The PDK used here is ASAP7 with modified .lib files: the timing, capacitance and power values were changed, while the .lef, .gds and wire RC files are unchanged. All results below are for the modified .lib, and differ from what the original PDK gives.

**src/rtl/ctrl_pkg.sv**
```systemverilog
// Shared opcode map, ALUOp codes, select encodings and the ID/EX control bundle
// for the pipelined MIPS main-control unit.
package ctrl_pkg;

  localparam logic [5:0] OP_RTYPE  = 6'b000000;
  localparam logic [5:0] OP_REGIMM = 6'b000001;
  localparam logic [5:0] OP_J      = 6'b000010;
  localparam logic [5:0] OP_JAL    = 6'b000011;
  localparam logic [5:0] OP_BEQ    = 6'b000100;
  localparam logic [5:0] OP_BNE    = 6'b000101;
  localparam logic [5:0] OP_BLEZ   = 6'b000110;
  localparam logic [5:0] OP_BGTZ   = 6'b000111;
  localparam logic [5:0] OP_ADDI   = 6'b001000;
  localparam logic [5:0] OP_ADDIU  = 6'b001001;
  localparam logic [5:0] OP_SLTI   = 6'b001010;
  localparam logic [5:0] OP_SLTIU  = 6'b001011;
  localparam logic [5:0] OP_ANDI   = 6'b001100;
  localparam logic [5:0] OP_ORI    = 6'b001101;
  localparam logic [5:0] OP_XORI   = 6'b001110;
  localparam logic [5:0] OP_LUI    = 6'b001111;
  localparam logic [5:0] OP_MUL    = 6'b011100;
  localparam logic [5:0] OP_LB     = 6'b100000;
  localparam logic [5:0] OP_LH     = 6'b100001;
  localparam logic [5:0] OP_LW     = 6'b100011;
  localparam logic [5:0] OP_LBU    = 6'b100100;
  localparam logic [5:0] OP_LHU    = 6'b100101;
  localparam logic [5:0] OP_SB     = 6'b101000;
  localparam logic [5:0] OP_SH     = 6'b101001;
  localparam logic [5:0] OP_SW     = 6'b101011;

  localparam logic [5:0] ALU_RTYPE = 6'b000010;
  localparam logic [5:0] ALU_BGEZ  = 6'b100001;
  localparam logic [5:0] ALU_BEQ   = 6'b100010;
  localparam logic [5:0] ALU_BNE   = 6'b100011;
  localparam logic [5:0] ALU_BLEZ  = 6'b100100;
  localparam logic [5:0] ALU_BGTZ  = 6'b100101;
  localparam logic [5:0] ALU_LUI   = 6'b100110;
  localparam logic [5:0] ALU_ADDU  = 6'b001000;
  localparam logic [5:0] ALU_ADDI  = 6'b000100;
  localparam logic [5:0] ALU_SLTI  = 6'b000110;
  localparam logic [5:0] ALU_SLTIU = 6'b001010;
  localparam logic [5:0] ALU_ANDI  = 6'b001001;
  localparam logic [5:0] ALU_ORI   = 6'b001011;
  localparam logic [5:0] ALU_XORI  = 6'b000111;
  localparam logic [5:0] ALU_MUL   = 6'b000101;

  localparam logic [2:0] LSEL_LW  = 3'b000;
  localparam logic [2:0] LSEL_LH  = 3'b001;
  localparam logic [2:0] LSEL_LB  = 3'b010;
  localparam logic [2:0] LSEL_LHU = 3'b011;
  localparam logic [2:0] LSEL_LBU = 3'b100;

  localparam logic [1:0] SSEL_SW = 2'b00;
  localparam logic [1:0] SSEL_SH = 2'b01;
  localparam logic [1:0] SSEL_SB = 2'b10;

  typedef enum logic [1:0] {
    RD_RT  = 2'b00,
    RD_RD  = 2'b01,
    RD_R31 = 2'b10
  } regdst_e;

  typedef struct packed {
    regdst_e     regdst;
    logic [5:0]  aluop;
    logic [2:0]  lsel;
    logic [1:0]  ssel;
    logic        jump;
    logic        branch;
    logic        memread;
    logic        memtoreg;
    logic        memwrite;
    logic        alusrc;
    logic        regwrite;
    logic        wrdatasel;
  } ctrl_bundle_t;

  localparam ctrl_bundle_t BUBBLE = ctrl_bundle_t'('0);

  function automatic ctrl_bundle_t load_ctrl(input logic [2:0] lsel);
    ctrl_bundle_t c;
    c          = BUBBLE;
    c.aluop    = ALU_ADDU;
    c.lsel     = lsel;
    c.memread  = 1'b1;
    c.memtoreg = 1'b1;
    c.alusrc   = 1'b1;
    c.regwrite = 1'b1;
    return c;
  endfunction

  function automatic ctrl_bundle_t store_ctrl(input logic [1:0] ssel);
    ctrl_bundle_t c;
    c          = BUBBLE;
    c.aluop    = ALU_ADDU;
    c.ssel     = ssel;
    c.memwrite = 1'b1;
    c.alusrc   = 1'b1;
    return c;
  endfunction

  // Immediate-operand ALU ops (including lui) write rt from ALU result.
  function automatic ctrl_bundle_t imm_ctrl(input logic [5:0] aluop);
    ctrl_bundle_t c;
    c          = BUBBLE;
    c.aluop    = aluop;
    c.alusrc   = 1'b1;
    c.regwrite = 1'b1;
    return c;
  endfunction

  function automatic ctrl_bundle_t branch_ctrl(input logic [5:0] aluop);
    ctrl_bundle_t c;
    c        = BUBBLE;
    c.aluop  = aluop;
    c.branch = 1'b1;
    return c;
  endfunction

endpackage

```
**src/rtl/ctrl_decode.sv**
```systemverilog
// Combinational main-control decode: opcode to control bundle, plus whether the
// instruction reads rt (used by load-use detection).
module ctrl_decode
  import ctrl_pkg::*;
(
  input  logic [5:0]   i_op,
  output ctrl_bundle_t o_ctrl,
  output logic         o_uses_rt
);

  always_comb begin
    o_ctrl    = BUBBLE;
    o_uses_rt = 1'b0;
    case (i_op)
      OP_RTYPE: begin
        o_ctrl.regdst   = RD_RD;
        o_ctrl.aluop    = ALU_RTYPE;
        o_ctrl.regwrite = 1'b1;
        o_uses_rt       = 1'b1;
      end
      OP_REGIMM: o_ctrl = branch_ctrl(ALU_BGEZ);
      OP_J:      o_ctrl.jump = 1'b1;
      OP_JAL: begin
        o_ctrl.regdst    = RD_R31;
        o_ctrl.jump      = 1'b1;
        o_ctrl.regwrite  = 1'b1;
        o_ctrl.wrdatasel = 1'b1;
      end
      OP_BEQ: begin
        o_ctrl    = branch_ctrl(ALU_BEQ);
        o_uses_rt = 1'b1;
      end
      OP_BNE: begin
        o_ctrl    = branch_ctrl(ALU_BNE);
        o_uses_rt = 1'b1;
      end
      OP_BLEZ:  o_ctrl = branch_ctrl(ALU_BLEZ);
      OP_BGTZ:  o_ctrl = branch_ctrl(ALU_BGTZ);
      OP_ADDI:  o_ctrl = imm_ctrl(ALU_ADDI);
      OP_ADDIU: o_ctrl = imm_ctrl(ALU_ADDU);
      OP_SLTI:  o_ctrl = imm_ctrl(ALU_SLTI);
      OP_SLTIU: o_ctrl = imm_ctrl(ALU_SLTIU);
      OP_ANDI:  o_ctrl = imm_ctrl(ALU_ANDI);
      OP_ORI:   o_ctrl = imm_ctrl(ALU_ORI);
      OP_XORI:  o_ctrl = imm_ctrl(ALU_XORI);
      OP_LUI:   o_ctrl = imm_ctrl(ALU_LUI);
      OP_MUL: begin
        o_ctrl.regdst   = RD_RD;
        o_ctrl.aluop    = ALU_MUL;
        o_ctrl.regwrite = 1'b1;
        o_uses_rt       = 1'b1;
      end
      OP_LB:  o_ctrl = load_ctrl(LSEL_LB);
      OP_LH:  o_ctrl = load_ctrl(LSEL_LH);
      OP_LW:  o_ctrl = load_ctrl(LSEL_LW);
      OP_LBU: o_ctrl = load_ctrl(LSEL_LBU);
      OP_LHU: o_ctrl = load_ctrl(LSEL_LHU);
      OP_SB: begin
        o_ctrl    = store_ctrl(SSEL_SB);
        o_uses_rt = 1'b1;
      end
      OP_SH: begin
        o_ctrl    = store_ctrl(SSEL_SH);
        o_uses_rt = 1'b1;
      end
      OP_SW: begin
        o_ctrl    = store_ctrl(SSEL_SW);
        o_uses_rt = 1'b1;
      end
      default: ;
    endcase
  end

endmodule

```
**src/rtl/pipe_ctrl_unit.sv**
```systemverilog
// ID/EX control register with load-use stall, branch/jump flush and
// multi-cycle multiply hold for the 5-stage MIPS pipeline.
module pipe_ctrl_unit
  import ctrl_pkg::*;
#(
  parameter int ALUOP_W    = 6,
  parameter int REG_W      = 5,
  parameter int MUL_CYCLES = 4
) (
  input  logic               Clk,
  input  logic               Rst,
  input  logic [5:0]         InstructionOp,
  input  logic [REG_W-1:0]   ID_Rs,
  input  logic [REG_W-1:0]   ID_Rt,
  input  logic [REG_W-1:0]   ID_Rd,
  input  logic               BranchTaken,
  output logic [1:0]         EX_RegDst,
  output logic [ALUOP_W-1:0] EX_ALUOp,
  output logic [2:0]         EX_Lsel,
  output logic [1:0]         EX_Ssel,
  output logic               EX_Jump,
  output logic               EX_Branch,
  output logic               EX_MemRead,
  output logic               EX_MemtoReg,
  output logic               EX_MemWrite,
  output logic               EX_ALUSrc,
  output logic               EX_RegWrite,
  output logic               EX_WriteDataSel,
  output logic [REG_W-1:0]   EX_DestReg,
  output logic               PCWrite,
  output logic               IFIDWrite,
  output logic               IFIDFlush,
  output logic               EXHold
);

  localparam int CNT_W = 4;

  ctrl_bundle_t     w_dec;
  logic             w_uses_rt;
  logic [REG_W-1:0] w_dest;
  logic             w_mul_busy;
  logic             w_load_use;

  ctrl_bundle_t     r_ctrl;
  logic [REG_W-1:0] r_dest;
  logic [CNT_W-1:0] r_cnt;

  ctrl_decode u_decode (
    .i_op      (InstructionOp),
    .o_ctrl    (w_dec),
    .o_uses_rt (w_uses_rt)
  );

  always_comb begin
    w_dest = ID_Rt;
    case (w_dec.regdst)
      RD_RD:   w_dest = ID_Rd;
      RD_R31:  w_dest = REG_W'(31);
      default: w_dest = ID_Rt;
    endcase
  end

  assign w_mul_busy = (r_cnt != '0);
  // A load writing $0 never produces a value anyone waits for.
  assign w_load_use = r_ctrl.memread && (r_dest != '0) &&
                      ((r_dest == ID_Rs) || (w_uses_rt && (r_dest == ID_Rt)));

  always_ff @(posedge Clk) begin
    if (Rst) begin
      r_ctrl <= BUBBLE;
      r_dest <= '0;
      r_cnt  <= '0;
    end else if (w_mul_busy) begin
      r_cnt <= r_cnt - CNT_W'(1);
    end else begin
      r_dest <= w_dest;
      if (BranchTaken || w_load_use) begin
        r_ctrl <= BUBBLE;
      end else begin
        r_ctrl <= w_dec;
        if (InstructionOp == OP_MUL) r_cnt <= CNT_W'(MUL_CYCLES - 1);
      end
    end
  end

  always_comb begin
    PCWrite   = 1'b1;
    IFIDWrite = 1'b1;
    IFIDFlush = 1'b0;
    EXHold    = 1'b0;
    if (Rst) begin
      PCWrite = 1'b1;
    end else if (w_mul_busy) begin
      EXHold    = 1'b1;
      PCWrite   = 1'b0;
      IFIDWrite = 1'b0;
    end else if (BranchTaken) begin
      IFIDFlush = 1'b1;
    end else if (w_load_use) begin
      PCWrite   = 1'b0;
      IFIDWrite = 1'b0;
    end else if (w_dec.jump) begin
      IFIDFlush = 1'b1;
    end
  end

  assign EX_RegDst       = r_ctrl.regdst;
  assign EX_ALUOp        = ALUOP_W'(r_ctrl.aluop);
  assign EX_Lsel         = r_ctrl.lsel;
  assign EX_Ssel         = r_ctrl.ssel;
  assign EX_Jump         = r_ctrl.jump;
  assign EX_Branch       = r_ctrl.branch;
  assign EX_MemRead      = r_ctrl.memread;
  assign EX_MemtoReg     = r_ctrl.memtoreg;
  assign EX_MemWrite     = r_ctrl.memwrite;
  assign EX_ALUSrc       = r_ctrl.alusrc;
  assign EX_RegWrite     = r_ctrl.regwrite;
  assign EX_WriteDataSel = r_ctrl.wrdatasel;
  assign EX_DestReg      = r_dest;

endmodule

```
**config.mk**
```make
export PLATFORM = asap7
export DESIGN_NAME = pipe_ctrl_unit
export DESIGN_NICKNAME = d
export VERILOG_FILES = /design/src/rtl/ctrl_pkg.sv /design/src/rtl/ctrl_decode.sv /design/src/rtl/pipe_ctrl_unit.sv
export SDC_FILE = /design/constraint.sdc
export NUM_CORES = 1
export LEC_CHECK = 0
export ABC_AREA = 1
export BC_NLDM_LIB_FILES = /design/modified/asap7sc7p5t_AO_RVT_FF_nldm_211120.lib /design/modified/asap7sc7p5t_INVBUF_RVT_FF_nldm_220122.lib /design/modified/asap7sc7p5t_OA_RVT_FF_nldm_211120.lib /design/modified/asap7sc7p5t_SIMPLE_RVT_FF_nldm_211120.lib /design/modified/asap7sc7p5t_SEQ_RVT_FF_nldm_220123.lib
export BUFFER_PORTS_ARGS = -buffer_cell BUFx2_ASAP7_75t_R
export CAP_MARGIN = 20
export CORE_MARGIN = 1.5
export CORE_UTILIZATION = 35
export CORNER = BC
export CTS_BUF_LIST = BUFx4_ASAP7_75t_R
export DETAILED_ROUTE_END_ITERATION = 6
export SYNTH_ARGS = -nofsm -noshare
export SYNTH_HDL_FRONTEND = slang
export SYNTH_SLANG_ARGS = --single-unit
```
**constraint.sdc**
```tcl
# times in ps, capacitances in fF
create_clock -name Clk -period 380 [get_ports Clk]
set_input_delay 0 -clock Clk [delete_from_list [all_inputs] [get_ports Clk]]
set_output_delay 0 -clock Clk [all_outputs]
set_load 2 [all_outputs]
```
**asap7_excerpts/config.mk**
```make
# Some lines of asap7/config.mk
# The design's config.mk overrides what is set with ?=.
export DONT_USE_CELLS          = *x1p*_ASAP7* *xp*_ASAP7*
export DONT_USE_CELLS          += SDF* ICG*
export IO_PLACER_H             ?= M4
export IO_PLACER_V             ?= M5
export MIN_ROUTING_LAYER       ?= M2
export MIN_CLK_ROUTING_LAYER   ?= M4
export MAX_ROUTING_LAYER       ?= M7
```
**asap7_excerpts/tech.lef**
```lef
# Some lines of asap7/lef/asap7_tech_1x_201209.lef
LAYER M2
  TYPE ROUTING ;
  DIRECTION HORIZONTAL ;
  WIDTH 0.018 ;
  PITCH 0.045 0.036 ;
END M2
LAYER M3
  TYPE ROUTING ;
  DIRECTION VERTICAL ;
  PITCH 0.036 ;
  WIDTH 0.018 ;
END M3
LAYER M4
  TYPE ROUTING ;
  DIRECTION HORIZONTAL ;
  PITCH 0.048 ;
  WIDTH 0.024 ;
END M4
LAYER M5
  TYPE ROUTING ;
  DIRECTION VERTICAL ;
  PITCH 0.048 ;
  WIDTH 0.024 ;
END M5
LAYER M6
  TYPE ROUTING ;
  DIRECTION HORIZONTAL ;
  PITCH 0.064 ;
  WIDTH 0.032 ;
END M6
LAYER M7
  TYPE ROUTING ;
  DIRECTION VERTICAL ;
  PITCH 0.064 ;
  WIDTH 0.032 ;
  TYPE ROUTING ;
  DIRECTION VERTICAL ;
END M7
# Some lines of asap7/lef/asap7sc7p5t_28_R_1x_220121a.lef
SITE asap7sc7p5t
  CLASS CORE ;
  SIZE 0.054 BY 0.270 ;
END asap7sc7p5t
```
**asap7_excerpts/setRC.tcl**
```tcl
# Some lines of asap7/setRC.tcl
# Resistance in kohm and capacitance in fF, per um of wire. Final timing uses extracted values instead.
set_layer_rc -layer M2 -resistance 4.62311E-02 -capacitance 1.84542E-01
set_layer_rc -layer M3 -resistance 3.63251E-02 -capacitance 1.53955E-01
set_layer_rc -layer M4 -resistance 2.03083E-02 -capacitance 1.89434E-01
set_layer_rc -layer M5 -resistance 1.93005E-02 -capacitance 1.71593E-01
set_layer_rc -layer M6 -resistance 1.18619E-02 -capacitance 1.76146E-01
set_layer_rc -layer M7 -resistance 1.25311E-02 -capacitance 1.47030E-01
set_wire_rc -signal -resistance 3.23151E-02 -capacitance 1.73323E-01
set_wire_rc -clock -resistance 5.13971E-02 -capacitance 1.44549E-01
```
**asap7_excerpts/modified/cells.lib**
```liberty
/* Modified .lib (not the original ASAP7 values) */
/* An excerpt, not the whole library; the values are the modified ones that the flow read. It holds,
   for a selection of cell families, the type with the most total area after synthesis (run 1). It
   also covers part of the worst setup path after synthesis (run 1). Delay tables are given for some
   arcs of that path, cut to the rows and columns near its slews and loads. Further tables are
   examples, with their first few index points only. All files have the units and conditions of the
   first. Everything else is left out. */
/* /design/modified/asap7sc7p5t_AO_RVT_FF_nldm_211120.lib (modified) */
library (asap7sc7p5t_AO_RVT_FF_nldm_211120) {
  delay_model : table_lookup;
  capacitive_load_unit (1,ff);
  leakage_power_unit : "1pW";
  time_unit : "1ps";
  voltage_unit : "1V";
  nom_voltage : 0.77;
  lu_table_template (delay_template_7x7_x1) {
    variable_1 : input_net_transition;
    variable_2 : total_output_net_capacitance;
  }
  cell (AOI21x1_ASAP7_75t_R) {
    area : 0.11664;
    leakage_power () {
      value : 119.573;
    }
    pin (Y) {
      direction : output;
      function : "(!A1 * !B) + (!A2 * !B)";
      max_capacitance : 23.04;
      timing () {
        related_pin : "A1";
        timing_sense : negative_unate;
        timing_type : combinational;
        cell_rise (delay_template_7x7_x1) {
          index_1 ("5, 10, 20");
          index_2 ("0.36, 0.72");
          values ( \
            "6.98272, 8.19511", \
            "8.08277, 9.43057", \
            "9.58781, 11.1397" \
          );
        }
      }
    }
    pin (A1) {
      direction : input;
      capacitance : 1.25219;
      rise_capacitance : 1.23551;
      fall_capacitance : 1.25219;
    }
    pin (A2) {
      direction : input;
      capacitance : 1.10067;
      rise_capacitance : 1.09973;
      fall_capacitance : 1.10067;
    }
    pin (B) {
      direction : input;
      capacitance : 1.25404;
      rise_capacitance : 1.25404;
      fall_capacitance : 1.25152;
    }
  }
}
/* /design/modified/asap7sc7p5t_INVBUF_RVT_FF_nldm_220122.lib (modified) */
library (asap7sc7p5t_INVBUF_RVT_FF_nldm_211120) {
  lu_table_template (delay_template_7x7_x1) {
    variable_1 : input_net_transition;
    variable_2 : total_output_net_capacitance;
  }
  power_lut_template (power_template_7x7_x1) {
    variable_1 : input_transition_time;
    variable_2 : total_output_net_capacitance;
  }
  cell (BUFx4f_ASAP7_75t_R) {
    area : 0.11664;
    pin (Y) {
      direction : output;
      function : "A";
      max_capacitance : 184.32;
      timing () {
        related_pin : "A";
        timing_sense : positive_unate;
        timing_type : combinational;
        cell_rise (delay_template_7x7_x1) {
          index_1 ("5, 10");
          index_2 ("2.88, 5.76, 11.52, 23.04");
          values ( \
            "12.8362, 15.2623, 19.5102, 27.6433", \
            "14.4308, 16.8178, 21.0969, 29.2252" \
          );
        }
      }
    }
    pin (A) {
      direction : input;
      capacitance : 0.915558;
      rise_capacitance : 0.915558;
      fall_capacitance : 0.915088;
    }
  }
  cell (BUFx6f_ASAP7_75t_R) {
    area : 0.1458;
    leakage_power () {
      value : 707.12;
    }
    pin (Y) {
      direction : output;
      function : "A";
      max_capacitance : 184.32;
    }
    pin (A) {
      direction : input;
      capacitance : 1.11985;
      rise_capacitance : 1.11985;
      fall_capacitance : 1.11688;
    }
  }
  cell (INVx1_ASAP7_75t_R) {
    area : 0.04374;
    leakage_power () {
      value : 61.9708;
    }
    pin (Y) {
      direction : output;
      function : "!A";
      max_capacitance : 46.08;
      internal_power () {
        related_pin : "A";
        rise_power (power_template_7x7_x1) {
          index_1 ("5, 10");
          index_2 ("0.72, 1.44");
          values ( \
            "0.182653, 0.188116", \
            "0.175864, 0.179152" \
          );
        }
      }
    }
    pin (A) {
      direction : input;
      capacitance : 0.813622;
      rise_capacitance : 0.813577;
      fall_capacitance : 0.813622;
    }
  }
  cell (INVx4_ASAP7_75t_R) {
    area : 0.08748;
    pin (Y) {
      direction : output;
      function : "!A";
      max_capacitance : 184.32;
      timing () {
        related_pin : "A";
        timing_sense : negative_unate;
        timing_type : combinational;
        cell_fall (delay_template_7x7_x1) {
          index_1 ("5, 10, 20, 40");
          index_2 ("2.88, 5.76");
          values ( \
            "3.92942, 5.42706", \
            "4.87898, 6.73433", \
            "6.13189, 8.55217", \
            "7.67244, 10.942" \
          );
        }
      }
    }
    pin (A) {
      direction : input;
      capacitance : 3.08603;
      rise_capacitance : 3.08603;
      fall_capacitance : 3.08164;
    }
  }
}
/* /design/modified/asap7sc7p5t_OA_RVT_FF_nldm_211120.lib (modified) */
library (asap7sc7p5t_OA_RVT_FF_nldm_211120) {
  lu_table_template (delay_template_7x7_x1) {
    variable_1 : input_net_transition;
    variable_2 : total_output_net_capacitance;
  }
  cell (OA21x2_ASAP7_75t_R) {
    area : 0.10206;
    leakage_power () {
      value : 197.716;
    }
    pin (Y) {
      direction : output;
      function : "(A1 * B) + (A2 * B)";
      max_capacitance : 92.16;
      timing () {
        related_pin : "A1";
        timing_sense : positive_unate;
        timing_type : combinational;
        cell_rise (delay_template_7x7_x1) {
          index_1 ("5, 10, 20");
          index_2 ("1.44, 2.88, 5.76");
          values ( \
            "17.8315, 20.7166, 25.6586", \
            "19.4977, 22.3835, 27.3216", \
            "22.6922, 25.5483, 30.4763" \
          );
        }
      }
    }
    pin (A1) {
      direction : input;
      capacitance : 0.630724;
      rise_capacitance : 0.622322;
      fall_capacitance : 0.630724;
    }
    pin (A2) {
      direction : input;
      capacitance : 0.66146;
      rise_capacitance : 0.66146;
      fall_capacitance : 0.661389;
    }
    pin (B) {
      direction : input;
      capacitance : 0.649047;
      rise_capacitance : 0.649047;
      fall_capacitance : 0.641837;
    }
  }
}
/* /design/modified/asap7sc7p5t_SIMPLE_RVT_FF_nldm_211120.lib (modified) */
library (asap7sc7p5t_SIMPLE_RVT_FF_nldm_250407) {
  lu_table_template (delay_template_7x7) {
    variable_1 : input_net_transition;
    variable_2 : total_output_net_capacitance;
  }
  power_lut_template (power_template_7x7) {
    variable_1 : input_transition_time;
    variable_2 : total_output_net_capacitance;
  }
  cell (AND2x2_ASAP7_75t_R) {
    area : 0.08748;
    cell_leakage_power : 143.482;
    leakage_power () {
      value : 143.482;
    }
    pin (Y) {
      direction : output;
      function : "(A * B)";
      max_capacitance : 92.16;
    }
    pin (A) {
      direction : input;
      capacitance : 0.51463;
      rise_capacitance : 0.51463;
      fall_capacitance : 0.504355;
    }
    pin (B) {
      direction : input;
      capacitance : 0.52508;
      rise_capacitance : 0.524286;
      fall_capacitance : 0.52508;
    }
  }
  cell (AND3x1_ASAP7_75t_R) {
    area : 0.08748;
    pin (Y) {
      direction : output;
      function : "(A * B * C)";
      max_capacitance : 46.08;
      timing () {
        related_pin : "A";
        timing_sense : positive_unate;
        timing_type : combinational;
        cell_rise (delay_template_7x7) {
          index_1 ("10, 20, 40");
          index_2 ("0.72, 1.44");
          values ( \
            "13.3308, 15.3262", \
            "15.2819, 17.2878", \
            "17.91, 19.9361" \
          );
        }
      }
    }
    pin (A) {
      direction : input;
      capacitance : 0.594523;
      rise_capacitance : 0.593704;
      fall_capacitance : 0.594523;
    }
    pin (B) {
      direction : input;
      capacitance : 0.557327;
      rise_capacitance : 0.557327;
      fall_capacitance : 0.547161;
    }
    pin (C) {
      direction : input;
      capacitance : 0.587329;
      rise_capacitance : 0.587329;
      fall_capacitance : 0.576465;
    }
  }
  cell (NAND2x1_ASAP7_75t_R) {
    area : 0.08748;
    cell_leakage_power : 156.269;
    leakage_power () {
      value : 156.269;
    }
    pin (Y) {
      direction : output;
      function : "(!A) + (!B)";
      max_capacitance : 46.08;
      timing () {
        related_pin : "A";
        timing_sense : negative_unate;
        timing_type : combinational;
        cell_rise (delay_template_7x7) {
          index_1 ("5, 10, 20");
          index_2 ("0.72, 1.44");
          values ( \
            "8.91818, 11.2208", \
            "10.8031, 13.1194", \
            "14.1384, 16.8945" \
          );
        }
      }
    }
    pin (A) {
      direction : input;
      capacitance : 1.02503;
      rise_capacitance : 1.02503;
      fall_capacitance : 0.993044;
    }
    pin (B) {
      direction : input;
      capacitance : 1.02652;
      rise_capacitance : 1.02499;
      fall_capacitance : 1.02652;
    }
  }
  cell (NOR2x1_ASAP7_75t_R) {
    area : 0.08748;
    cell_leakage_power : 77.9839;
    leakage_power () {
      value : 77.9839;
    }
    pin (Y) {
      direction : output;
      function : "(!A * !B)";
      max_capacitance : 46.08;
      timing () {
        related_pin : "B";
        timing_sense : negative_unate;
        timing_type : combinational;
        cell_rise (delay_template_7x7) {
          index_1 ("5, 10, 20");
          index_2 ("0.72, 1.44");
          values ( \
            "3.88248, 5.158", \
            "4.77799, 6.12956", \
            "5.92719, 7.73663" \
          );
        }
      }
      internal_power () {
        related_pin : "B";
        rise_power (power_template_7x7) {
          index_1 ("5, 10");
          index_2 ("0.72, 1.44, 2.88");
          values ( \
            "0.833371, 0.85263, 0.86812", \
            "0.811958, 0.82793, 0.848978" \
          );
        }
      }
    }
    pin (A) {
      direction : input;
      capacitance : 0.849763;
      rise_capacitance : 0.821145;
      fall_capacitance : 0.849763;
    }
    pin (B) {
      direction : input;
      capacitance : 0.861268;
      rise_capacitance : 0.861268;
      fall_capacitance : 0.859739;
    }
  }
  cell (OR4x1_ASAP7_75t_R) {
    area : 0.10206;
    cell_leakage_power : 145.458;
    leakage_power () {
      value : 145.458;
    }
    pin (Y) {
      direction : output;
      function : "(A) + (B) + (C) + (D)";
      max_capacitance : 46.08;
      timing () {
        related_pin : "A";
        timing_sense : positive_unate;
        timing_type : combinational;
        cell_rise (delay_template_7x7) {
          index_1 ("5, 10, 20");
          index_2 ("0.72, 1.44, 2.88");
          values ( \
            "7.75321, 9.35404, 12.3563", \
            "8.86101, 10.4638, 13.4748", \
            "10.3881, 12.0228, 15.0594" \
          );
        }
      }
    }
    pin (A) {
      direction : input;
      capacitance : 0.617514;
      rise_capacitance : 0.617514;
      fall_capacitance : 0.616057;
    }
    pin (B) {
      direction : input;
      capacitance : 0.576826;
      rise_capacitance : 0.566015;
      fall_capacitance : 0.576826;
    }
    pin (C) {
      direction : input;
      capacitance : 0.575594;
      rise_capacitance : 0.563686;
      fall_capacitance : 0.575594;
    }
    pin (D) {
      direction : input;
      capacitance : 0.592616;
      rise_capacitance : 0.57967;
      fall_capacitance : 0.592616;
    }
  }
  cell (TIELOx1_ASAP7_75t_R) {
    area : 0.04374;
    cell_leakage_power : 2.58707;
    leakage_power () {
      value : 2.58707;
    }
    pin (L) {
      direction : output;
      function : "0";
    }
  }
  cell (XNOR2x2_ASAP7_75t_R) {
    area : 0.16038;
    cell_leakage_power : 399.805;
    leakage_power () {
      value : 399.805;
    }
    pin (Y) {
      direction : output;
      function : "(A * B) + (!A * !B)";
      max_capacitance : 92.16;
      timing () {
        related_pin : "A";
        timing_sense : non_unate;
        timing_type : combinational;
        cell_rise (delay_template_7x7) {
          index_1 ("5, 10");
          index_2 ("1.44, 2.88, 5.76");
          values ( \
            "13.6853, 15.1818, 17.8685", \
            "14.4479, 15.9479, 18.6319" \
          );
        }
      }
    }
    pin (A) {
      direction : input;
      capacitance : 1.00648;
      rise_capacitance : 1.00052;
      fall_capacitance : 1.00648;
    }
    pin (B) {
      direction : input;
      capacitance : 0.943336;
      rise_capacitance : 0.943336;
      fall_capacitance : 0.853942;
    }
  }
}
/* /design/modified/asap7sc7p5t_SEQ_RVT_FF_nldm_220123.lib (modified) */
library (asap7sc7p5t_SEQ_RVT_FF_nldm_220123) {
  lu_table_template (delay_template_7x7) {
    variable_1 : input_net_transition;
    variable_2 : total_output_net_capacitance;
  }
  power_lut_template (passive_power_template_7x1) {
    variable_1 : input_transition_time;
  }
  cell (DFFHQNx1_ASAP7_75t_R) {
    area : 0.2916;
    leakage_power () {
      value : 293.861;
    }
    pin (QN) {
      direction : output;
      function : "IQN";
      max_capacitance : 46.08;
      timing () {
        related_pin : "CLK";
        timing_sense : non_unate;
        timing_type : rising_edge;
        cell_rise (delay_template_7x7) {
          index_1 ("5, 10");
          index_2 ("1.44, 2.88, 5.76, 11.52");
          values ( \
            "28.9272, 33.1757, 40.2866, 52.7341", \
            "30.1231, 34.3763, 41.5033, 53.9609" \
          );
        }
      }
    }
    pin (CLK) {
      direction : input;
      capacitance : 0.438488;
      rise_capacitance : 0.434657;
      fall_capacitance : 0.438488;
      internal_power () {
        when : "(!D * !QN)";
        fall_power (passive_power_template_7x1) {
          index_1 ("5, 10");
          values ( \
            "0.985416, 0.977462" \
          );
        }
      }
    }
    pin (D) {
      direction : input;
      capacitance : 0.521934;
      rise_capacitance : 0.521934;
      fall_capacitance : 0.520175;
    }
    ff (IQN,IQNN) {
      clocked_on : "CLK";
      next_state : "!D";
    }
  }
}
```
Results with the modified .lib:
Yosys cells after proc, flatten, opt, wreduce, memory -nomap -nowiden
Index checks and enable logic that the tools add are counted.
W data, S select, Z words.

cells by class
  div/mod/pow operators = 0
  multiply operators = 0
  reduce and logical (&&, ||, !) cells = 19
  equal/unequal tests = 29
  bitwise operators = 0
  add/sub/neg operators = 1
  shift operators = 0
  $lt $le $gt $ge = 0
  multiplexer cells = 24

operators with widths
  operator              number
  $pmux W6 S15          1
  $eq A6 B4 Y1 const B  8
  $eq A6 B6 Y1 const B  8
  $pmux W5 S6           1
  $eq A6 B3 Y1 const B  4
  $mux W21              1
  $pmux W5 S4           1
  $reduce_or A16 Y1     1
  $mux W1               15
  $eq A6 B2 Y1 const B  2
  $mux W4               3
  $eq A5 B5 Y1          2
  $pmux W5 S2           1
  $reduce_or A5 Y1      2
  $reduce_or A9 Y1      1
  $reduce_or A8 Y1      1
  $reduce_or A7 Y1      1
  $eq A6 B1 Y1 const B  1
  $eq A6 B5 Y1 const B  1
  $logic_not A6 Y1      1
  $reduce_bool A5 Y1    1
  $pmux W2 S2           1
  $reduce_bool A4 Y1    1
  $reduce_or A2 Y1      2
  9 further kinds       12

word-level totals
  ROM bits = 0
  register bits after elaboration = 30
  memories kept = 0
  latch bits = 0
  RAM bits = 0
  output and inout bits = 30

Longest topological paths before layout
Gate-level depths: netlist (run 1).

  depth after elaboration = 10
  mapped depth = 17
  depth with buffers taken out = 15

Hierarchy
Synthesis (run 1) repeated with hierarchy kept, for this count alone.

second synthesis, totals
  cells, all modules = 352
  area total of the unflattened synthesis = 37.981 µm²

modules (own cells, without submodules)
  module          cells each  times used  area an instance (µm²)
  pipe_ctrl_unit  263         1           29.029
  ctrl_decode     89          1           8.952

Worst setup path before layout (run 1)
Ideal clock, no wire load.

  kind = flip-flop to flip-flop
  start = reg r_cnt[0]
  end = reg r_ctrl, in the netlist EX_RegDst[0]
  library setup time = 11.5 ps
  stages on the path, launching flop included = 11
  path buffers = 2
  data arrival time = 141.1 ps
  period minus slack after synthesis = 152.6 ps
  slack = 227.4 ps
  cells stage by stage = DFFHQNx1 > AND3x1 > AND3x1 > BUFx4f > INVx1 > NOR3x2 > INVx4 > BUFx12f > NOR2x1 > NOR2x1 > INVx2

between the ends
  cells in the longest elaborated chain, start to end = 1

RTL lines
  item                      line                  text
  start: declaration        pipe_ctrl_unit.sv:46  logic [CNT_W-1:0] r_cnt;
  start signal: assignment  pipe_ctrl_unit.sv:74  r_cnt <= r_cnt - CNT_W'(1);
  start signal: assignment  pipe_ctrl_unit.sv:81  if (InstructionOp == OP_MUL) r_cnt <= CNT_W'(MUL_CYCLES - 1);
  $reduce_bool A4 Y1        pipe_ctrl_unit.sv:63  assign w_mul_busy = (r_cnt != '0);
  end signal: assignment    pipe_ctrl_unit.sv:80  r_ctrl <= w_dec;
  end: declaration          pipe_ctrl_unit.sv:44  ctrl_bundle_t r_ctrl;

Every way passes these cells.
A chain may end at the register's enable or synchronous reset.

Final worst setup path (run 1)
  start = reg r_cnt[0]
  end = out IFIDWrite

between the ends
  cells in the longest elaborated chain, start to end = 3

RTL lines
  item                line                  text
  $reduce_bool A4 Y1  pipe_ctrl_unit.sv:63
  $mux W1             pipe_ctrl_unit.sv:93  end else if (w_mul_busy) begin
  $mux W1             pipe_ctrl_unit.sv:91  if (Rst) begin
  end: declaration    pipe_ctrl_unit.sv:31  output logic IFIDWrite,

Every way passes these cells.

Use of the excerpt's cells after synthesis (run 1)
instances and area
  cell              number  area (µm²)
  DFFHQNx1          27      7.873
  NOR2x1            50      4.374
  INVx1             68      2.974
  AND2x2            23      2.012
  AND3x1            16      1.400
  XNOR2x2           7       1.123
  AOI21x1           9       1.050
  OA21x2            6       0.612
  BUFx6f            4       0.583
  OR4x1             3       0.306
  NAND2x1           3       0.262
  BUFx4f            1       0.117
  INVx4             1       0.087
  TIELOx1           1       0.044
  other types (18)  65      8.340
  all cells         284     31.157

Cell delays on the worst setup path before layout (run 1)
Ideal clock, no wire load.

launch
  kind = flip-flop to flip-flop
  clock arrival at the launching flip-flop = 0.0 ps

arc by arc
  cell      timing arc  edges         input transition (ps)  fanout  output load (fF)  cell delay (ps)  arrival at the output (ps)
  DFFHQNx1  CLK to QN   rise to rise  0.0                    4       3.21              32.8             32.8
  AND3x1    A to Y      rise to rise  21.6                   2       1.41              17.4             50.2
  AND3x1    A to Y      rise to rise  10.3                   1       0.92              13.9             64.1
  BUFx4f    A to Y      rise to rise  8.0                    8       6.05              16.4             80.5
  INVx1     A to Y      rise to fall  12.7                   4       5.00              14.7             95.2
  NOR3x2    C to Y      fall to rise  22.8                   1       3.09              9.3              104.5
  INVx4     A to Y      rise to fall  11.0                   3       3.90              5.7              110.2
  BUFx12f   A to Y      fall to fall  6.6                    10      16.46             16.4             126.6
  NOR2x1    B to Y      fall to rise  12.3                   1       0.86              5.3              132.0
  NOR2x1    B to Y      rise to fall  6.7                    1       1.57              5.5              137.4
  INVx2     A to Y      fall to rise  7.8                    1       0.52              3.7              141.1

end of the path
  data arrival time = 141.1 ps
  required time = 368.5 ps
  slack = 227.4 ps

Results with the modified .lib:
==> reports/results.ini, run 1 <==
[grt]
grtUsagem4 = 0.0178
overflow = 0
grt_usage = 0.0493
grt_pass1_vias = 2122
m3_usage = 0.0918
grt_pass1_wl_um = 984
grt_max_degree = 26
grt_util_m2 = 0.114
busiest_layer = M2

[logic_synthesis]
syn-cell-area_um2 = 31.2
async_reset_ff_frac = 0
ys.flop_type = DFFHQNx1
syn_nets = 308
synth-seq-cells = 27
postSynthAreaPerCell_um2 = 0.110
synth_cell_types = 32
yosysSeqAreaShare = 0.253
ys.warnings.count = 1
synthCells = 284

[cts]
cts_setup_buffers = 0
cts_tree = built
clk_path_buf_depth = 2
ctsHoldBuffers = 22
cts_resized = 0
cts_made_buffers = 3
cts.clk_slew.worst_paths_ps = 21
cts_root_buf = BUFx4
cts.sinks = 27
h-tree-depth = 1
clk_latency_ps = 42

[worst_setup_path]
cp-start-kind = register
crit_fanout = 25
critPathCaptureType = output pin
cp.required_ps = 380
criticalPathCategory = register to output pin
critical_path_arrival_ps = 193

[drt]
drtIter0Drc = 35
drt-total-wl_um = 603
wl_m3_um = 269
avgRoutedWirePerCell_um = 1.45
vias = 2160
m4RoutedLength_um = 40
dr.pass1.iters = 3
postRouteAntennaNets = 0
drc = 0
wl_m2_um = 258
via_per_inst = 5.18

[timing]
worst_pin_slew_ps = 91.0
rsz0062_at_grt = false
fin_crit_ps = 193
max_freq_mhz = 5190
slew_headroom = 0.716
min_period_over_period = 0.507
slew_violations = 0
setup_viol_count_final = 0
tns_ps = 0
hold_violations = 0
clock_skew_ps = 2.86

[floorplanning]
die_area_um2 = 155
fp.dieW_um = 12.4
num_rows = 34
initial_core_util = 0.361
die_y_um = 12.4
core_um2 = 86.3
io_pins = 54

[power]
p_sw_frac = 0.263
power.switching_uw = 84.3
power_uw = 320
leakagePower_nw = 47.2
p_clk_frac = 0.184
combinationalPowerShare = 0.317
p_int_uw = 236
power-per-cell-area_nw_per_um2 = 8560
pwr-share-seq = 0.499
ir_drop_mv = 1.94

[layout]
seq_area_um2 = 7.87
layout_common_cells = BUFx2 (74), INVx1 (68), NOR2x1 (50), DFFHQNx1 (27), AND2x2 (23)
drive_above_1_share = 0.438
diodes = 0
areaGrowthSynthToFinish_pct = 20.1
mostFrequentLayoutCell = BUFx2
n_fill_cell = 485
multi_input_area_um2 = 18.0
finalNetCount = 374

[place]
hpwl_um = 502
port_buffers = 52
gp_congestion = 0.537

[hold_path]
hold_class = primary input to register

[job]
cap_violations = 0

[status]
status = complete, no violations

## cell type report
type,instances,area share
repair buffers,74,0.144
clock buffers,4,0.0109
tie cells,1,0.00117
flip-flops and latches,27,0.210
inverters,81,0.101
well taps,68,0.0530
multi-input cells,162,0.480
## registers in the layout, indices dropped and copies added, names as in the netlist
| signal | cells |
|---|---|
| EX_RegWrite | 1 |
| EX_Ssel | 2 |
| EX_ALUSrc | 1 |
| EX_MemWrite | 1 |
| EX_RegDst | 2 |
| EX_Branch | 1 |
| EX_DestReg | 5 |
| EX_Jump | 1 |
| r_cnt | 4 |
| EX_ALUOp | 5 |
| EX_Lsel | 3 |
| EX_MemRead | 1 |
## stage by stage
step / hold WS, ps / setup slack [ps] / instance area, µm² / cells / util
after floorplan: 4.27 / 227 / 31.2 / 284 / -
after global placement: 21.5 / 227 / 35.4 / 391 / 0.411
after detailed placement: 21.7 / 223 / 35.4 / 391 / 0.411
after CTS: 1.27 / 181 / 37.4 / 417 / 0.434
after global routing: 1.54 / 174 / 37.4 / 417 / 0.434
final: 0.984 / 187 / 37.4 / 417 / 0.434
## kinds of logic (layout without fill, tap and decap cells)
group / count (synthesis) / after routing / share of synthesized area
flip-flops: 27 / 27 / 0.253
buffers and inverters: 94 / 159 / 0.169
AND/OR/NAND/NOR: 127 / 127 / 0.427
XOR/XNOR: 11 / 11 / 0.0566
AO/OA/AOI/OAI: 24 / 24 / 0.0927
other: 1 / 1 / 0.00140
## metal layers
metal,vias up,part of all wire
M7,-,0
M6,0,0
M5,0,0.060
M4,33,0.066
M3,90,0.45
M2,1077,0.43
M1,960,-
## power by group through the flow
| stage | combinational, mW | clock, mW | sequential, mW |
|---|---|---|---|
| floorplan | 0.0835 | 0 | 0.165 |
| global placement | 0.0948 | 0 | 0.165 |
| detailed placement | 0.0949 | 0 | 0.166 |
| CTS | 0.103 | 0.0612 | 0.160 |
| global route | 0.107 | 0.0636 | 0.160 |
| finish | 0.102 | 0.0590 | 0.160 |
## synthesized netlist by cell type, types with 2 or more instances
| master | n | area [µm²] |
|---|---|---|
| INVx1 | 68 | 2.97 |
| NOR2x1 | 50 | 4.37 |
| DFFHQNx1 | 27 | 7.87 |
| AND2x2 | 23 | 2.01 |
| AND3x1 | 16 | 1.40 |
| NOR2x2 | 14 | 2.04 |
| INVx2 | 12 | 0.700 |
| AOI21x1 | 9 | 1.05 |
| NOR3x1 | 8 | 1.28 |
| XNOR2x2 | 7 | 1.12 |
| BUFx2 | 6 | 0.437 |
| OA21x2 | 6 | 0.612 |
| AOI22x1 | 5 | 0.729 |
| BUFx6f | 4 | 0.583 |
| XOR2x2 | 4 | 0.642 |
| NAND2x1 | 3 | 0.262 |
| OR4x1 | 3 | 0.306 |
| AND4x2 | 2 | 0.233 |
| NOR3x2 | 2 | 0.583 |
| OAI21x1 | 2 | 0.233 |
| OR4x2 | 2 | 0.233 |
## path summary, 6_finish.rpt
kind / startpoint / end / cells after the start / slack, ps
hold / removal: ID_Rt[4] / EX_DestReg[4] / 5 / 1
setup reg to reg: r_cnt[0] / EX_DestReg[0] / 7 / 223
hold reg to reg: r_cnt[3] / r_cnt[3] / 2 / 38
setup / recovery: r_cnt[0] / IFIDWrite / 6 / 187
## critical path, cell delays in order (launching register included)
cell      delay [ps]
DFFHQNx1          38
AND3x1            18
INVx1              9
NOR2x1             8
NOR2x1            30
AOI21x1           25
BUFx2             21
Power figures use the tool's default switching activity.
==> run 2, diff against run 1 <==
Settings changed: ABC_AREA 1 to 0.
Clock period 380 ps to 160 ps, I/O delays scaled along.
Results with the modified .lib:
==> run 2 against run 1 <==
Net effect: the run now ends with setup timing unresolved; critical path depth is 1 higher; utilization increased by 8.4 points; sequential power is 150% higher; routed wire length decreased by 3.2%; total power rose to 2.9 times the previous value; via count is 2.4% lower; highest routed layer unchanged; synthesized cell count decreased by 32%; clock-buffer cell count unchanged; area after synthesis down 26%; critical path type unchanged; die area is 20% lower.
==> reports/results.ini, run 2 <==
[worst_setup_path]
reg2reg_from = EX_DestReg[4]
criticalPathCategory = register to output pin
crit_fanout = 4  ; -84%
rr_endpoint = EX_RegWrite
cp-start-kind = register
crit_start = EX_DestReg[4]
rr_worst_depth = 6  ; -1
crit_chain = XOR2x2, AND5x2, AOI21x1, BUFx3, OA21x2, OA21x2, BUFx3
cp.required_ps = 160  ; -220 ps
critPathCaptureType = output pin
max_stage_delay_ps = 37  ; about the same
reg2reg_slack_ps = -22  ; -245 ps
cp_slowest_cell = DFFHQNx1
critical_path_arrival_ps = 196  ; +3 ps

[logic_synthesis]
synth_comb_area_leader = compound AO/OA/AOI/OAI gates
synth_compound_area_frac = 0.308  ; +0.215
synthTopCellsByArea = DFFHQNx1 (34%), AO32x1 (11%), AO21x1 (7.2%)
synthCells = 192  ; -32%
ys_top_cells_by_count = INVx1 (33), DFFHQNx1 (27), AO32x1 (21)
yosysMostFrequentCell = INVx1
async_reset_ff_frac = 0  ; unchanged
synth-seq-cells = 27  ; unchanged
postSynthAreaPerCell_um2 = 0.121  ; +10%
ys.warnings.count = 1  ; unchanged
ys.flop_type = DFFHQNx1
synth.top_cell.area_share = 0.340  ; +0.0869
yosysSeqAreaShare = 0.340  ; +0.0869
synth_top_area_cell = DFFHQNx1
syn_nets = 216  ; -30%
synth-xor-area-share = 0.0830  ; +0.0264
syn-cell-area_um2 = 23.2  ; -26%
synthAdderAreaFrac = 0  ; unchanged
synthSimpleGateAreaFrac = 0.142  ; -0.286
synth_cell_types = 26  ; -19%

[floorplanning]
io_pins = 54  ; unchanged
die_area_um2 = 124  ; -20%
num_rows = 29  ; -15%
core_um2 = 63.4  ; -26%
initial_core_util = 0.366  ; +0.00429
fp.dieW_um = 11.1  ; -10%
die_y_um = 11.1  ; -10%

[timing]
hold_slack_ps = 0.259  ; -0.725 ps
rsz0062_at_grt = true
setup_ws_ps = -35.6  ; -223 ps
hold_violations = 0  ; unchanged
min_period_over_period = 1.22
worst_pin_slew_ps = 50.5  ; -40.5 ps
max_freq_mhz = 5110
fin_crit_ps = 196
tns_ps = -460  ; -460 ps
setup_viol_count_final = 21  ; +21
clock_skew_ps = 2.65  ; -0.210 ps
slew_headroom = 0.842  ; +0.127
slew_violations = 0  ; unchanged

[place]
dp_cells = 324  ; -17%
gp_congestion = 0.506  ; -5.8%
port_buffers = 52  ; unchanged
hpwl_um = 461  ; -8.2%
dpl-instance-area_um2 = 30.9  ; -13%

[power]
power-per-cell-area_nw_per_um2 = 27900  ; +230%
ir_drop_mv = 7.40  ; +280%
leakagePower_nw = 47.0  ; -0.43%
power_uw = 916  ; +190%

[job]
cap_violations = 0  ; unchanged

[drt]
postRouteAntennaNets = 0  ; unchanged
via_per_inst = 6.13  ; +18%
vias = 2108  ; -2.4%
avgRoutedWirePerCell_um = 1.70  ; +17%
drc = 0  ; unchanged
drt-total-wl_um = 584  ; -3.2%
drtIter0Drc = 38  ; +8.6%
dr.pass1.iters = 4  ; +1

[status]
status = complete, but fails checks
violations = setup timing

[cts]
clk_latency_ps = 42  ; about the same
cts.clk_slew.worst_paths_ps = 21  ; about the same
cts_made_buffers = 3  ; unchanged
h-tree-depth = 1  ; unchanged
cts_tree = built
clk_path_buf_depth = 2  ; unchanged
cts.sinks = 27  ; unchanged
cts_root_buf = BUFx4

[hold_path]
hold_path.startpoint = Rst
whs_path_depth = 5  ; unchanged
whs_endpoint = r_cnt[1]
hold_class = primary input to register

[layout]
drive_above_1_share = 0.528  ; +0.0896
finalNonFillerCells = 344  ; -18%
layout_common_cells = BUFx2 (57), BUFx3 (45), INVx1 (33), DFFHQNx1 (27), AO32x1 (21)
areaGrowthSynthToFinish_pct = 41.7
finalNetCount = 311  ; -17%
fin_area_um2 = 32.8  ; -12%
diodes = 0  ; unchanged
mostFrequentLayoutCell = BUFx2

[grt]
grt_pass1_wl_um = 909  ; -7.6%
grt_max_degree = 21  ; -19%
grt_usage = 0.0563  ; +0.00698
overflow = 0  ; unchanged
grt_pass1_vias = 1981  ; -6.6%

run 2: worst max-delay path by stage:
stage                              to
after floorplan           EX_ALUOp[1]
after global placement        EX_Jump
after detailed placement      EX_Jump
after CTS                   IFIDFlush
after global routing        IFIDWrite
final                       IFIDFlush
run 2: cell type report:
cell class,count,area (µm²)
multi-input cells,115,13.0
repair buffers,103,8.24
inverters,36,1.62
well taps,58,1.69
flip-flops and latches,27,7.87
tie cells,1,0.0437
fillers,365,30.6
clock buffers,4,0.408
run 2: through the flow:
step | setup slack (ps) | util
floorplan | -10.9 | -
global placement | -14.0 | 0.486
detailed placement | -14.7 | 0.486
CTS | -36.6 | 0.512
global route | -40.9 | 0.518
finish | -35.6 | 0.518
run 2: power breakdown:
group / switching (mW) / leakage, nW / internal [mW]
logic: 0.149 / 37.5 / 0.228
clock network: 0.0697 / 0.825 / 0.0709
registers: 0.0142 / 8.62 / 0.385
total: 0.233 / 47.0 / 0.683
run 2: critical path: cells and delay by family, from the launching register on:
family	cells	cell delay, ps
flip-flops	1	37
AO/OA/AOI/OAI	3	45
XOR/XNOR	1	18
AND/OR/NAND/NOR	1	22
buffers and inverters	2	31
run 2: repair_timing:
| item | CTS | global route |
|---|---|---|
| setup buffers | 5 | 1 |
| cloned | 0 | 1 |
| hold buffers | 9 | 0 |
| gates resized for setup | 4 | 5 |
| pin swaps | 1 | 2 |
| endpoints found under the hold margin | 10 | 0 |
| endpoints found under the setup margin | 22 | 23 |
run 2: logic make-up after synthesis:
group | after synthesis
other | 1
DFF | 27
AOI/OAI and AO/OA | 66
xor gates and xnor gates | 12
and+or+nand+nor | 36
buffers and inverters | 50
run 2: routing by layer:
| metal | global-route usage | wire [µm] | vias to the layer above |
|---|---|---|---|
| M5 | 0.0241 | 28 | 0 |
| M6 | 0 | 0 | 0 |
| M7 | 0 | 0 | - |
| M1 | - | - | 863 |
| M2 | 0.122 | 237 | 1094 |
| M3 | 0.112 | 272 | 117 |
| M4 | 0.0153 | 46 | 34 |
==> run 3, diff against run 2 <==
Settings changed: CTS_BUF_LIST BUFx4_ASAP7_75t_R to BUFx16f_ASAP7_75t_R.
Results with the modified .lib:
==> run 3 against run 2 <==
Net effect: clock-buffer cell count fell by 1; largest power group unchanged; combinational power shrank 6.9%; the flow still finishes with violations (setup timing); utilization shrank 0.76 points.
==> reports/results.ini, run 3 (same netlist as run 2, synthesis figures left out) <==
[floorplanning]
die_y_um = 11.1  ; unchanged
num_rows = 29  ; unchanged
io_pins = 54  ; unchanged
initial_core_util = 0.366  ; unchanged
fp.dieW_um = 11.1  ; unchanged
die_area_um2 = 124  ; unchanged
core_um2 = 63.4  ; unchanged

[cts]
cts.clk_slew.worst_paths_ps = 10  ; -11 ps
cts_tree = built
h-tree-depth = 1  ; unchanged
cts.sinks = 27  ; unchanged
cts_made_buffers = 3  ; unchanged
cts_root_buf = BUFx16f
clk_path_buf_depth = 2  ; unchanged
clk_latency_ps = 30  ; -12 ps

[timing]
min_period_over_period = 1.14  ; -0.0863
slew_headroom = 0.844  ; +0.00171
max_freq_mhz = 5500  ; +7.6%
hold_slack_ps = 2.92  ; +2.66 ps
hold_violations = 0  ; unchanged
setup_ws_ps = -21.8  ; +13.8 ps
worst_pin_slew_ps = 49.9  ; -0.547 ps
fin_crit_ps = 182  ; -13.8 ps
setup_viol_count_final = 21  ; unchanged
rsz0062_at_grt = true
clock_skew_ps = 1.68  ; -0.972 ps
slew_violations = 0  ; unchanged

[worst_setup_path]
cp_num_buf_inv = 2  ; unchanged
reg2reg_from = EX_DestReg[0]
cp-start-kind = register
criticalPathCategory = register to output pin
rr_worst_depth = 5  ; -1
critPathCaptureType = output pin
crit_fanout = 4  ; unchanged
crit_chain = XOR2x2, AND5x2, AOI21x1, BUFx3, OA21x2, OA21x2, BUFx3
max_stage_delay_ps = 35  ; -2 ps
cp_slowest_cell = DFFHQNx1
cp.required_ps = 160  ; about the same
critPathTopFamily = compound AO/OA/AOI/OAI gates
reg2reg_slack_ps = -9  ; +13 ps
critical_path_arrival_ps = 182  ; -14 ps
rr_endpoint = EX_Branch

[power]
power-per-cell-area_nw_per_um2 = 32200  ; +16%
p_sw_frac = 0.231  ; -0.0232
p_clk_frac = 0.277  ; +0.124
ir_drop_mv = 8.70  ; +18%
pwr-share-seq = 0.387  ; -0.048
power.switching_uw = 241  ; +3.5%
leakagePower_nw = 46.1  ; -1.9%
p_int_uw = 802  ; +17%
combinationalPowerShare = 0.337  ; -0.074

[status]
status = complete, but fails checks
violations = setup timing

[grt]
grt_usage = 0.0556  ; -0.000682
overflow = 0  ; unchanged
grt_max_degree = 21  ; unchanged
grt_pass1_wl_um = 901  ; -0.88%
grt_pass1_vias = 1947  ; -1.7%

[place]
hpwl_um = 461  ; unchanged
dpl-instance-area_um2 = 30.9  ; unchanged
port_buffers = 52  ; unchanged
gp_congestion = 0.506  ; unchanged

[layout]
finalNetCount = 300  ; -3.5%
n_fill_cell = 362  ; -0.82%
layout_common_cells = BUFx2 (51), BUFx3 (42), INVx1 (34), DFFHQNx1 (27), AO32x1 (21)
mostFrequentLayoutCell = BUFx2
drive_above_1_share = 0.502  ; -0.0262
fin_area_um2 = 32.4  ; -1.5%
diodes = 0  ; unchanged
areaGrowthSynthToFinish_pct = 39.6

[drt]
drc = 0  ; unchanged
postRouteAntennaNets = 0  ; unchanged
via_per_inst = 6.14  ; +0.17%
avgRoutedWirePerCell_um = 1.71  ; +1.0%
dr.pass1.iters = 3  ; -1
drtIter0Drc = 40  ; +5.3%
drt-total-wl_um = 571  ; -2.2%
vias = 2044  ; -3.0%

[hold_path]
whs_endpoint = r_cnt[3]
hold_class = primary input to register
whs_path_depth = 4  ; -1
hold_path.startpoint = Rst

[job]
cap_violations = 0  ; unchanged

==> run 3: repair_timing <==
item                       4_1_cts  5_1_grt
hold endpoints to repair         3        0
hold buffers                     2        0
setup endpoints to repair       21       23
setup buffers                    2        1
resized for setup                3        1
pin swaps                        4        1
==> run 3: metrics by stage <==
| stage | total power [mW] | TNS (ps) | utilization | instances | setup WS (ps) |
|---|---|---|---|---|---|
| 3_5_place_dp | 0.749 | -207 | 0.486 | 324 | -14.7 |
| 3_3_place_gp | 0.748 | -196 | 0.486 | 324 | -14.0 |
| 5_1_grt | 1.07 | -257 | 0.510 | 333 | -26.6 |
| 2_1_floorplan | 0.642 | -103 | - | 192 | -10.9 |
| 4_1_cts | 1.04 | -175 | 0.508 | 332 | -22.7 |
| 6_report | 1.04 | -167 | 0.510 | 333 | -21.8 |
==> run 3: area by class of cell <==
| type | instances | area [µm²] | share of cell area |
|---|---|---|---|
| clock buffers | 3 | 0.962 | 0.0297 |
| multi-input cells | 114 | 12.7 | 0.394 |
| repair buffers | 93 | 7.39 | 0.228 |
| tie cells | 1 | 0.0437 | 0.00135 |
| flip-flops and latches | 27 | 7.87 | 0.243 |
| clock inverters | 1 | 0.0437 | 0.00135 |
| inverters | 36 | 1.62 | 0.0500 |
| well taps | 58 | 1.69 | 0.0523 |
==> run 3: worst max-delay path by stage <==
stage,from,slack (ps),end,cells after the start
floorplan,EX_DestReg[2],-11,EX_ALUOp[1],6
global placement,InstructionOp[1],-14,EX_Jump,7
detailed placement,InstructionOp[1],-15,EX_Jump,7
CTS,EX_DestReg[2],-23,IFIDFlush,7
global route,EX_DestReg[2],-27,IFIDWrite,7
finish,EX_DestReg[0],-22,IFIDFlush,7
==> run 3: worst reg2reg max path, stage delays in order, from the launching register on <==
cell and delay, ps:
DFFHQNx1 35, XOR2x2 18, AND5x2 22, AOI21x1 9, OA211x2 43, AO32x1 39
==> run 3: power by group through the flow <==
stage / clock network [mW] / registers (mW) / logic, mW
after floorplan: 0 / 0.417 / 0.224
after global placement: 0 / 0.414 / 0.334
after detailed placement: 0 / 0.414 / 0.335
after CTS: 0.288 / 0.404 / 0.347
after global routing: 0.296 / 0.404 / 0.367
final: 0.289 / 0.403 / 0.351
==> run 3: routing by layer <==
layer	GRT usage	wire, µm	vias up
M6	0	0	0
M4	0.0166	42	34
M2	0.121	237	1063
M7	0	0	-
M5	0.0211	27	0
M3	0.111	264	107
M1	-	-	840
